`config.mk`:
```
export PLATFORM = asap7
export DESIGN_NAME = pic_interrupt_request_resolver
export DESIGN_NICKNAME = d
export VERILOG_FILES = /design/src/rtl/pic_pkg.sv /design/src/rtl/pic_priority_resolver.sv /design/src/rtl/pic_interrupt_request_resolver.sv
export SDC_FILE = /design/constraint.sdc
export NUM_CORES = 1
export LEC_CHECK = 0
export ABC_AREA = 1
export BUFFER_PORTS_ARGS = -buffer_cell BUFx2_ASAP7_75t_R
export CAP_MARGIN = 20
export CORE_ASPECT_RATIO = 1.2
export CORE_MARGIN = 1
export CORE_UTILIZATION = 45
export CORNER = TC
export CTS_BUF_LIST = BUFx4_ASAP7_75t_R
export CTS_CLUSTER_SIZE = 25
export DETAILED_ROUTE_END_ITERATION = 12
export PLACE_DENSITY = 0.69
export REMOVE_ABC_BUFFERS = 1
export SLEW_MARGIN = 20
export SYNTH_ARGS = -nofsm -noshare
export SYNTH_HDL_FRONTEND = slang
export SYNTH_HIERARCHICAL = 1
export SYNTH_MINIMUM_KEEP_SIZE = 0
export SYNTH_SLANG_ARGS = --single-unit
```
`constraint.sdc`:
```
# times in ps, capacitances in fF
create_clock -name clk -period 890 [get_ports clk]
set_input_delay 178 -clock clk [delete_from_list [all_inputs] [get_ports clk]]
set_output_delay 178 -clock clk [all_outputs]
set_load 10 [all_outputs]
```
`src/rtl/pic_pkg.sv`:
```
// Shared helpers for the PIC blocks: bit/number conversion and 8-bit rotations.
package pic_pkg;

  localparam int unsigned IRQ_WIDTH = 8;

  // 3-bit level number to one-hot vector
  function automatic logic [IRQ_WIDTH-1:0] num2bit(input logic [2:0] num);
    return IRQ_WIDTH'(1) << num;
  endfunction

  // One-hot (or any) vector to the number of its lowest set bit; 0 when empty
  function automatic logic [2:0] bit2num(input logic [IRQ_WIDTH-1:0] vec);
    logic [2:0] num;
    num = 3'd0;
    for (int i = IRQ_WIDTH - 1; i >= 0; i--) begin
      if (vec[i]) num = 3'(i);
    end
    return num;
  endfunction

  // Rotate an 8-bit vector right by n positions
  function automatic logic [IRQ_WIDTH-1:0] rotate_right(input logic [IRQ_WIDTH-1:0] vec,
                                                       input logic [2:0] n);
    logic [2*IRQ_WIDTH-1:0] dbl;
    dbl = {vec, vec} >> n;
    return dbl[IRQ_WIDTH-1:0];
  endfunction

  // Rotate an 8-bit vector left by n positions
  function automatic logic [IRQ_WIDTH-1:0] rotate_left(input logic [IRQ_WIDTH-1:0] vec,
                                                      input logic [2:0] n);
    logic [2*IRQ_WIDTH-1:0] dbl;
    dbl = {vec, vec} << n;
    return dbl[2*IRQ_WIDTH-1:IRQ_WIDTH];
  endfunction

endpackage

```
`src/rtl/pic_priority_resolver.sv`:
```
// Rotating-priority, fully nested winner selection against the in-service register.
module pic_priority_resolver
  import pic_pkg::*;
(
  input  logic [IRQ_WIDTH-1:0] pending,
  input  logic [IRQ_WIDTH-1:0] in_service_register,
  input  logic [2:0]           priority_rotate,
  output logic [IRQ_WIDTH-1:0] candidate
);

  logic [2:0]           rot_amt;
  logic [IRQ_WIDTH-1:0] pend_rot;
  logic [IRQ_WIDTH-1:0] isr_rot;
  logic [2:0]           win_num;
  logic [2:0]           isr_num;

  // Rotate so the highest-priority level sits at bit 0, pick lowest bits, rotate back
  always_comb begin
    rot_amt   = 3'(priority_rotate + 3'd1);
    pend_rot  = rotate_right(pending, rot_amt);
    isr_rot   = rotate_right(in_service_register, rot_amt);
    win_num   = bit2num(pend_rot);
    isr_num   = bit2num(isr_rot);
    candidate = '0;
    if ((pend_rot != '0) && ((isr_rot == '0) || (win_num < isr_num))) begin
      candidate = rotate_left(num2bit(win_num), rot_amt);
    end
  end

endmodule

```
`src/rtl/pic_interrupt_request_resolver.sv`:
```
// IR pin sampling, IRR (edge/level), masking and priority resolution feeding a
// registered one-hot interrupt vector. Define IRQ_SYNC_EN to add a two-flop
// synchronizer on every IR pin (adds two cycles of pin-to-interrupt latency).
module pic_interrupt_request_resolver
  import pic_pkg::*;
(
  input  logic                 clk,
  input  logic                 reset_n,
  input  logic [IRQ_WIDTH-1:0] interrupt_request_pin,
  input  logic                 level_or_edge_triggered_config,
  input  logic                 freeze,
  input  logic [IRQ_WIDTH-1:0] clear_interrupt_request,
  input  logic [IRQ_WIDTH-1:0] interrupt_mask,
  input  logic [2:0]           priority_rotate,
  input  logic [IRQ_WIDTH-1:0] in_service_register,
  output logic [IRQ_WIDTH-1:0] interrupt_request_register,
  output logic [IRQ_WIDTH-1:0] interrupt
);

  logic [IRQ_WIDTH-1:0] pin_sample;
  logic [IRQ_WIDTH-1:0] prev_sample_q, prev_sample_d;
  logic [IRQ_WIDTH-1:0] irr_q, irr_d;
  logic [IRQ_WIDTH-1:0] interrupt_q, interrupt_d;
  logic [IRQ_WIDTH-1:0] pending;
  logic [IRQ_WIDTH-1:0] candidate;

`ifdef IRQ_SYNC_EN
  logic [IRQ_WIDTH-1:0] sync1_q, sync1_d;
  logic [IRQ_WIDTH-1:0] sync2_q, sync2_d;

  // Two-stage synchronizer chain for asynchronous IR sources
  always_comb begin
    sync1_d = interrupt_request_pin;
    sync2_d = sync1_q;
  end

  // Synchronizer flops, cleared at reset
  always_ff @(posedge clk or negedge reset_n) begin
    if (!reset_n) begin
      sync1_q <= '0;
      sync2_q <= '0;
    end else begin
      sync1_q <= sync1_d;
      sync2_q <= sync2_d;
    end
  end

  assign pin_sample = sync2_q;
`else
  assign pin_sample = interrupt_request_pin;
`endif

  // Previous sample tracks the pins every cycle, independent of freeze
  always_comb prev_sample_d = pin_sample;

  // IRR next state: clear beats freeze beats edge/level capture
  always_comb begin
    irr_d = irr_q;
    for (int i = 0; i < IRQ_WIDTH; i++) begin
      if (clear_interrupt_request[i]) begin
        irr_d[i] = 1'b0;
      end else if (freeze) begin
        irr_d[i] = irr_q[i];
      end else if (level_or_edge_triggered_config) begin
        irr_d[i] = pin_sample[i];
      end else if (!prev_sample_q[i] && pin_sample[i]) begin
        irr_d[i] = 1'b1;
      end
    end
  end

  assign pending = irr_q & ~interrupt_mask;

  pic_priority_resolver u_priority_resolver (
    .pending             (pending),
    .in_service_register (in_service_register),
    .priority_rotate     (priority_rotate),
    .candidate           (candidate)
  );

  // Output vector updates with the resolver result unless an acknowledge is underway
  always_comb interrupt_d = freeze ? interrupt_q : candidate;

  // State registers; prev sample resets high so a pin already high needs a fresh edge
  always_ff @(posedge clk or negedge reset_n) begin
    if (!reset_n) begin
      prev_sample_q <= '1;
      irr_q         <= '0;
      interrupt_q   <= '0;
    end else begin
      prev_sample_q <= prev_sample_d;
      irr_q         <= irr_d;
      interrupt_q   <= interrupt_d;
    end
  end

  assign interrupt_request_register = irr_q;
  assign interrupt                  = interrupt_q;

endmodule

```
==> impl_metrics.csv, run 1 <==
group,metric,value,unit
status,status,"completed",
detailed_routing,wl_m4,46,um
detailed_routing,firstDrtPassIters,3,
detailed_routing,drt-vias-per-instance,6.00,
sta,whs,75.2,ps
detailed_routing,drt-m2-wl,279,um
grt,grt_pass1_wl,1400,um
critical_path,worstRegToRegCells,17,
sta,period_needed,636,ps
place,io_buffers,54,
finish,fin_area,51.4,um^2
finish,final_core_util,51.9,%
logic_synthesis,synth_seq_area_share,19.7,%
critical_path,crit_path_end_kind,"register",
clocking,cts_buffers,3,
sta,hold_viol_final,0,
detailed_routing,drt-initial-drc-count,54,
clocking,cts-root-buf,"BUFx4",
worst_hold_path,worst_hold_path.endpoint,"interrupt_request_register[0]",
critical_path,critPathRequiredTime,929,ps
clocking,cts_resized,0,
floorplanning,dieArea,147,um^2
place,place_congestion,0.543,
detailed_routing,final_antenna_net_count,0,
logic_synthesis,ys_warn_count,33,
finish,syn2layout_area_growth,11.5,%
worst_hold_path,hp-class,"reg -> reg",
sta,setup_viol,0,
clocking,clk_pin_slew_worst_paths,26,ps
detailed_routing,dr_wl_m3,440,um
detailed_routing,highest_layer,"M5",
critical_path,crit_fanout,21,
logic_synthesis,syn_inst,398,
critical_path,r2r_slack,448,ps
critical_path,r2r_start,"interrupt_request_register[1]",
clocking,cts_num_sinks,24,
worst_hold_path,hp-start,"prev_sample_q[0]",
sta,worst_slew_pin_slew,195,ps
floorplanning,die_y,13.1,um
logic_synthesis,synth-main-ff-cell,"DFFASRHQNx1",
power,ir_drop,648,uV
grt,grt_pass1_vias,3335,
floorplanning,die_w,11.2,um
finish,final_cell_mix,"NOR2x1 (67), AOI21x1 (61), BUFx2 (54), INVx1 (48), OAI21x1 (46)",
detailed_routing,vias,3259,
logic_synthesis,syn-cell-area,46.1,um^2
worst_hold_path,hold_path_depth,4,
power,p_leak,33.5,nW
logic_synthesis,postSynth.asyncResetShare,100,%
sta,worst_clock_skew,3.23,ps
detailed_routing,wl,803,um
critical_path,crit_start,"priority_rotate[0]",
finish,drive_gt1_share,22.9,%
grt,grt_use_total,7.13,%
critical_path,start_kind,"input pin",
clocking,post-cts-setup-buffers,0,
finish,final_common_cell,"NOR2x1",
grt,grt_overflow_total,0,
logic_synthesis,ys_ff_latch,24,
floorplanning,initial_utilization,46.5,%
sta,period_share,71.4,%
sta,relSlewSlack,38.9,%
power,powerDensity,2750,mW/mm^2
clocking,insertion_delay,55,ps
sta,slew_violations,0,
critical_path,path_class,"in -> reg",
floorplanning,coreArea,99.1,um^2
detailed_routing,drc,0,
floorplanning,fp-row-count,40,
clocking,cts_buffer_depth,2,
place,place_area,51.1,um^2
run,max-cap-violations,0,
clocking,h-tree-depth,1,
clocking,ctsHoldBuffers,0,
critical_path,cp.arrival,675,ps
floorplanning,io_pins,55,
logic_synthesis,syn_area_per_cell,0.116,um^2
clocking,cts_tree,"built",
logic_synthesis,synthDistinctLibCells,30,
grt,grt_max_degree,32,
place,detailed_place_hpwl,691,um
finish,diodes,0,
finish,fin_nets,503,
sta,grt_setup_unrepaired,"no",
detailed_routing,wl_per_cell,1.48,um
sta,fin_tns_setup,0,ps
critical_path,r2r-end,"interrupt[1]",
sta,fmax,1570,MHz
## final cells by class
cell class	instances	area, um^2
clock buffers	3	0.306
well taps	80	2.33
clock inverters	1	0.0729
tie cells	24	1.05
flip-flops and latches	24	9.10
multi-input cells	300	31.8
inverters	55	2.71
fillers	574	47.7
repair buffers	56	4.11
## flip-flops by register name, summed over array words and instances (netlist names)
signal / count
prev_sample_q: 8
interrupt_request_register: 8
interrupt: 8
## power breakdown
group | total (W) | switching (W) | internal [W]
sequential | 0.0000289 | 0.00000215 | 0.0000267
clock | 0.0000165 | 0.00000993 | 0.00000662
combinational | 0.0000961 | 0.0000656 | 0.0000304
total | 0.000142 | 0.0000777 | 0.0000638
## cell families (layout without fill, tap and decap cells)
group                     Yosys count  in the layout  synth area share, %
and+or+nand+nor                   165            165                 35.6
buffers and inverters              73            115                 11.4
xor gates and xnor gates            4              4                 1.42
other                               1             24               0.0948
DFF                                24             24                 19.7
AOI/OAI and AO/OA                 131            131                 31.8
## worst max path at each step
stage / end / slack (ps) / depth (start not counted)
6_report: interrupt[1] / 254 / 17
3_5_place_dp: interrupt[1] / 200 / 17
2_1_floorplan: interrupt[1] / 260 / 13
4_1_cts: interrupt[1] / 258 / 17
5_1_grt: interrupt[1] / 232 / 17
3_3_place_gp: interrupt[0] / 208 / 17
## metrics by stage
stage	setup WS (ps)	power, W	cells
floorplan	260	0.000111	403
global placement	208	0.000125	539
detailed placement	200	0.000126	539
CTS	258	0.000143	543
global route	232	0.000148	543
finish	254	0.000142	543
## metal layers
metal / track usage [%] / vias up
M3: 16.3 / 120
M5: 2.36 / 0
M7: 0 / -
M1: - / 1382
M6: 0 / 0
M2: 14.5 / 1713
M4: 1.33 / 44
## cell usage after synthesis, types with 2 or more instances
| master | number | area [um^2] |
|---|---|---|
| AO21x2 | 2 | 0.204 |
| AO21x1 | 17 | 1.49 |
| BUFx2 | 2 | 0.146 |
| OA21x2 | 5 | 0.510 |
| NAND3x1 | 17 | 2.73 |
| BUFx6f | 10 | 1.46 |
| AND2x2 | 14 | 1.22 |
| DFFASRHQNx1 | 24 | 9.10 |
| BUFx3 | 2 | 0.175 |
| BUFx12f | 2 | 0.525 |
| OAI21x1 | 46 | 5.37 |
| AND3x1 | 7 | 0.612 |
| INVx2 | 4 | 0.233 |
| NAND2x2 | 4 | 0.583 |
| INVx1 | 48 | 2.10 |
| AOI21x1 | 61 | 7.12 |
| OR2x2 | 2 | 0.175 |
| XNOR2x2 | 2 | 0.321 |
| AND3x2 | 2 | 0.204 |
| NOR2x1 | 67 | 5.86 |
| NOR2x2 | 7 | 1.02 |
| BUFx4f | 2 | 0.233 |
| NAND2x1 | 44 | 3.85 |
## critical path: stages
cell and delay (ps):
BUFx2 46, BUFx3 60, INVx3 53, NOR2x1 37, OAI21x1 25, AND3x2 38
NOR2x2 15, INVx2 15, NOR2x2 16, NAND2x2 15, NOR2x2 34, INVx6 24
AOI21x1 21, OAI21x1 27, NAND3x1 16, AOI21x1 17, AO21x2 24
Power figures use the tool's default switching activity.
==> run 2: changes to the inputs <==
- PLACE_DENSITY: 0.69 -> 0.72
- clock period: 890 -> 570 ps (I/O delays scaled with it)
==> run 2 against run 1 <==
Net effect: wire length grew 4.6%; sequential cell count is the same; worst hold slack lost 17 ps; total power grew 58%; clock power grew 59%; highest routed layer unchanged.
==> impl_metrics.csv, run 2 (synthesis results as in run 1) <==
group,metric,value,unit
clocking,post-cts-setup-buffers,0,
finish,diodes,0,
grt,grt_use_m2,15.3,%
power,power_frac_clock,11.8,%
detailed_routing,drc,0,
grt,grt_pass1_vias,3269,
clocking,cts-root-buf,"BUFx4",
clocking,cts_tree,"built",
floorplanning,die_y,13.1,um
sta,slew_violations,0,
place,dp_slack,41.4,ps
detailed_routing,firstDrtPassIters,2,
critical_path,cp.arrival,516,ps
clocking,ctsHoldBuffers,0,
clocking,clk_pin_slew_worst_paths,27,ps
sta,fin_ws,92.0,ps
grt,grt_pass1_wl,1400,um
status,status,"completed",
place,io_buffers,54,
sta,period_share,83.9,%
sta,worst_slew_pin_slew,118,ps
clocking,cts_num_sinks,24,
power,power.total,0.000223,W
critical_path,slowest_stage,"XNOR2x2",
detailed_routing,wl_per_cell,1.53,um
floorplanning,io_pins,55,
clocking,insertion_delay,54,ps
floorplanning,dieArea,147,um^2
sta,whs,57.7,ps
finish,final_core_util,52.5,%
place,detailed_place_hpwl,704,um
clocking,h-tree-depth,1,
sta,period_needed,478,ps
sta,fmax,2090,MHz
critical_path,crit_path_end_kind,"register",
power,seq_power_share,20.3,%
critical_path,cp_top_family,"simple AND/OR/NAND/NOR gates",
clocking,cts_buffer_depth,2,
clocking,cts_resized,0,
power,powerDensity,4290,mW/mm^2
floorplanning,fp-row-count,40,
detailed_routing,wl,840,um
critical_path,critPathRequiredTime,608,ps
power,power.switching,0.000123,W
detailed_routing,dr_wl_m3,444,um
worst_hold_path,hold_path_depth,1,
power,p_comb_share,67.9,%
finish,syn2layout_area_growth,12.7,%
detailed_routing,final_antenna_net_count,0,
detailed_routing,vias,3357,
sta,hold_viol_final,0,
power,sw_frac_of_total,55.0,%
detailed_routing,wl_m4,55,um
floorplanning,die_w,11.2,um
grt,busiest_layer,"M3",
floorplanning,coreArea,99.1,um^2
finish,final_cell_mix,"NOR2x1 (67), AOI21x1 (61), BUFx2 (54), INVx1 (48), OAI21x1 (46)",
finish,final_common_cell,"NOR2x1",
floorplanning,initial_utilization,46.5,%
power,p_int,0.000100,W
clocking,cts_buffers,3,
grt,grt_use_total,7.29,%
detailed_routing,drt-m2-wl,308,um
grt,use_m4,1.55,%
finish,fin_nets,509,
detailed_routing,drt-initial-drc-count,55,
sta,setup_viol,0,
critical_path,crit_fanout,15,
critical_path,path_class,"in -> reg",
critical_path,start_kind,"input pin",
worst_hold_path,hp-class,"in -> reg",
grt,grt_max_degree,25,
sta,relSlewSlack,63.0,%
grt,m3_usage,16.0,%
critical_path,worstRegToRegCells,17,
sta,worst_clock_skew,3.07,ps
grt,grt_overflow_total,0,
sta,fin_tns_setup,0,ps
finish,drive_gt1_share,23.9,%
power,p_leak,34.2,nW
sta,grt_setup_unrepaired,"no",
critical_path,cp.depth,15,
critical_path,cp_num_buf_inv,3,
place,place_congestion,0.577,
detailed_routing,drt-vias-per-instance,6.11,
critical_path,critPathMaxStageDelay,71,ps
critical_path,path_cells,"BUFx2, XNOR2x2, NAND2x1, AND3x1, NOR2x2, NAND2x2, INVx2, NAND2x2, NOR2x2, INVx6, AOI21x1, OAI21x1, NAND3x1, AOI21x1, AO21x2",
run,max-cap-violations,0,
power,ir_drop,1090,uV
## run 2: changes by cell type in the layout (fill, tap and decap cells not counted)
cell	before	now
BUFx3	2	7
BUFx6f	0	1
## run 2: layout make-up
type                            count  area, um^2
Sequential cell                    24        9.10
Clock inverter                      1      0.0729
Multi-Input combinational cell    300        31.8
Tap cell                           80        2.33
Inverter                           55        2.71
Clock buffer                        3       0.306
Tie cell                           24        1.05
Timing Repair Buffer               62        4.69
Fill cell                         581        47.1
## run 2: path summary, 6_finish.rpt
check | startpoint | end | slack [ps]
worst max-delay path | priority_rotate[0] | interrupt[1] | 92
worst min-delay path | interrupt_request_pin[4] | prev_sample_q[4] | 58
worst max register to register | interrupt_request_register[1] | interrupt[1] | 138
worst min register to register | prev_sample_q[7] | interrupt_request_register[7] | 76
max in group asynchronous | reset_n | prev_sample_q[6] | 437
min in group asynchronous | reset_n | interrupt_request_register[3] | 72
## run 2: layer usage
metal	vias up	share of wire, %
M4	32	6.5
M1	1393	-
M3	126	53
M7	-	0
M6	0	0
M5	0	3.8
M2	1806	37
## run 2: power by group through the flow
| stage | Clock, W | Combinational, W | Sequential (W) |
|---|---|---|---|
| after floorplan | 0 | 0.000127 | 0.0000459 |
| after global placement | 0 | 0.000150 | 0.0000464 |
| after detailed placement | 0 | 0.000152 | 0.0000464 |
| after CTS | 0.0000270 | 0.000152 | 0.0000453 |
| after global routing | 0.0000285 | 0.000158 | 0.0000456 |
| final | 0.0000263 | 0.000152 | 0.0000453 |
## run 2: per-stage QoR
stage,instance area [um^2],instances
after floorplan,44.6,403
after global placement,51.6,545
after detailed placement,51.6,545
after CTS,52.0,549
after global routing,52.0,549
final,52.0,549
==> run 3: changes to the inputs <==
- ABC_AREA: 1 -> 0
- clock period: 570 -> 390 ps (I/O delays scaled with it)
==> run 3 against run 2 <==
Net effect: synthesized cell count down 16%; clock skew is 0.10 ps higher; total power is 33% higher; wire length grew 9.5%; global-route usage grew 1.2 points; the run now ends with negative setup slack unresolved; final cell count increased by 0.18%; critical path depth shrank 4; synthesized area decreased by 9.1%; worst hold slack lost 38 ps; register-to-register slack got worse by 170 ps; sequential cell count stayed put.
==> impl_metrics.csv, run 3 <==
group,metric,value,unit
power,power.switching,0.000134,W
grt,grt_overflow_total,0,
power,power_frac_clock,13.5,%
power,seq_power_share,20.2,%
finish,final_common_cell,"BUFx3",
clocking,cts_num_sinks,24,
sta,worst_slew_pin_slew,125,ps
logic_synthesis,ys_ff_latch,24,
logic_synthesis,synth-main-ff-cell,"DFFASRHQNx1",
finish,fin_area,55.2,um^2
clocking,cts_buffers,3,
clocking,insertion_delay,55,ps
critical_path,r2r-end,"interrupt[6]",
logic_synthesis,syn-cell-area,41.9,um^2
logic_synthesis,synthDistinctLibCells,43,
sta,worst_clock_skew,3.18,ps
logic_synthesis,yosysTopAreaCell,"DFFASRHQNx1",
worst_hold_path,hp-class,"in -> reg",
power,p_int,0.000164,W
grt,grt_max_degree,26,
sta,fin_ws,-34.0,ps
sta,relSlewSlack,60.9,%
grt,grt_use_total,8.49,%
power,power.total,0.000298,W
logic_synthesis,ys_top_cells_by_count,"OA211x2 (40), INVx1 (32), OR3x1 (26), DFFASRHQNx1 (24), NOR2x1 (23)",
detailed_routing,drc,0,
floorplanning,coreArea,89.8,um^2
clocking,cts_tree,"built",
critical_path,r2r_slack,-34,ps
grt,grt_pass1_vias,3635,
critical_path,r2r_start,"interrupt_request_register[2]",
finish,drive_gt1_share,53.0,%
detailed_routing,drt-initial-drc-count,86,
floorplanning,initial_utilization,46.7,%
finish,multi_input_area,29.4,um^2
sta,grt_setup_unrepaired,"yes",
power,p_leak,44.6,nW
place,dp_cells,541,
place,place_congestion,0.580,
critical_path,critPathRequiredTime,432,ps
critical_path,cp.arrival,466,ps
logic_synthesis,yosysMostFrequentCell,"OA211x2",
finish,diodes,0,
worst_hold_path,worst_hold_path.endpoint,"prev_sample_q[6]",
critical_path,worstRegToRegCells,11,
finish,layout.cells.non_filler,550,
power,ir_drop,1660,uV
place,io_buffers,54,
grt,grt_pass1_wl,1560,um
place,place_area,54.1,um^2
detailed_routing,wl,920,um
sta,fmax,2360,MHz
critical_path,crit_fanout,6,
finish,nFillCells,495,
clocking,h-tree-depth,1,
floorplanning,io_pins,55,
logic_synthesis,synth_seq_area_share,21.7,%
critical_path,crit_path_end_kind,"register",
logic_synthesis,syn_inst,336,
sta,slew_violations,0,
floorplanning,fp-row-count,38,
critical_path,start_kind,"register",
clocking,cts_buffer_depth,2,
finish,final_core_util,61.5,%
logic_synthesis,postSynth.asyncResetShare,100,%
power,p_comb_share,66.3,%
place,detailed_place_hpwl,769,um
finish,syn2layout_area_growth,31.6,%
critical_path,path_class,"reg -> reg",
sta,setup_viol,8,
run,max-cap-violations,0,
logic_synthesis,synth_area_leaders,"DFFASRHQNx1 (22%), OA211x2 (11%), AO211x2 (5.6%)",
clocking,clk_pin_slew_worst_paths,29,ps
floorplanning,dieArea,136,um^2
worst_hold_path,hp-start,"interrupt_request_pin[6]",
worst_hold_path,hold_path_depth,1,
sta,period_share,109,%
finish,fin_nets,514,
detailed_routing,drt-vias-per-instance,6.71,
detailed_routing,final_antenna_net_count,0,
finish,register_area,9.10,um^2
detailed_routing,wl_per_cell,1.67,um
status,violations,"negative setup slack",
power,powerDensity,5400,mW/mm^2
detailed_routing,firstDrtPassIters,4,
floorplanning,die_y,12.6,um
clocking,cts-root-buf,"BUFx4",
floorplanning,die_w,10.8,um
finish,final_cell_mix,"BUFx3 (69), BUFx2 (54), OA211x2 (40), INVx1 (32), OR3x1 (26)",
detailed_routing,vias,3688,
logic_synthesis,yosysTopAreaCellShare,21.7,%
power,sw_frac_of_total,45.1,%
sta,period_needed,424,ps
place,dp_slack,-83.2,ps
status,status,"complete, but fails checks",
sta,hold_viol_final,0,
logic_synthesis,syn_area_per_cell,0.125,um^2
logic_synthesis,ys_warn_count,33,
## run 3: through the flow
step                      TNS, ps  hold slack [ps]
after global routing         -320             18.7
after detailed placement     -640             84.3
after global placement       -595             83.7
after CTS                    -218             20.0
final                        -237             19.5
after floorplan              -377             51.3
## run 3: what timing repair did
item / 4_1_cts / 5_1_grt
pin swaps: 23 / 14
setup buffers: 4 / 1
gates resized for setup: 5 / 1
gates cloned: 0 / 0
hold buffers: 0 / 0
setup endpoints to repair: 8 / 8
## run 3: worst max-delay path, stage by stage (launching register included)
cell and delay [ps]:
DFFASRHQNx1 66, NOR2x1 21, OR2x2 27, OA211x2 40
OR5x1 49, AO222x2 51, NOR3x2 24, NAND2x1 24
OR4x1 48, AND4x1 23, AOI211x1 14, AO21x1 21
## run 3: power groups by stage
stage               sequential, W  combinational, W  clock [W]
floorplan               0.0000621          0.000131          0
global placement        0.0000617          0.000190          0
detailed placement      0.0000618          0.000192          0
CTS                     0.0000602          0.000196  0.0000403
global route            0.0000604          0.000206  0.0000420
finish                  0.0000601          0.000198  0.0000403
## run 3: final cells by class
cell class,count,area share (%)
inverter,35,2.90
sequential,24,16.5
timing repair buffer,133,20.7
clock inverter,1,0.132
tie,24,1.90
clock buffer,3,0.555
multi-input combinational,254,53.3
tap,76,4.01
## run 3: worst max-delay path by stage
| stage | from | end | slack (ps) | depth (start not counted) |
|---|---|---|---|---|
| CTS | interrupt_request_register[2] | interrupt[5] | -33 | 12 |
| finish | interrupt_request_register[2] | interrupt[6] | -34 | 11 |
| global route | interrupt_request_register[2] | interrupt[4] | -44 | 12 |
| global placement | priority_rotate[1] | interrupt[0] | -77 | 12 |
| floorplan | priority_rotate[1] | interrupt[4] | -54 | 10 |
| detailed placement | priority_rotate[1] | interrupt[3] | -83 | 12 |
## run 3: logic make-up after synthesis
| group | count (synthesis) | share of synthesized area [%] |
|---|---|---|
| simple gates | 129 | 29.2 |
| xor+xnor | 3 | 1.15 |
| buf+inv | 57 | 8.38 |
| other cells | 1 | 0.104 |
| flops | 24 | 21.7 |
| compound gates | 122 | 39.5 |
## run 3: routing by layer
layer	up-vias	routed length, um	GRT usage [%]
M1	1504	-	-
M2	1965	304	17.0
M3	186	515	19.7
M4	33	75	2.14
M5	0	24	1.71
M6	0	0	0
M7	-	0	0
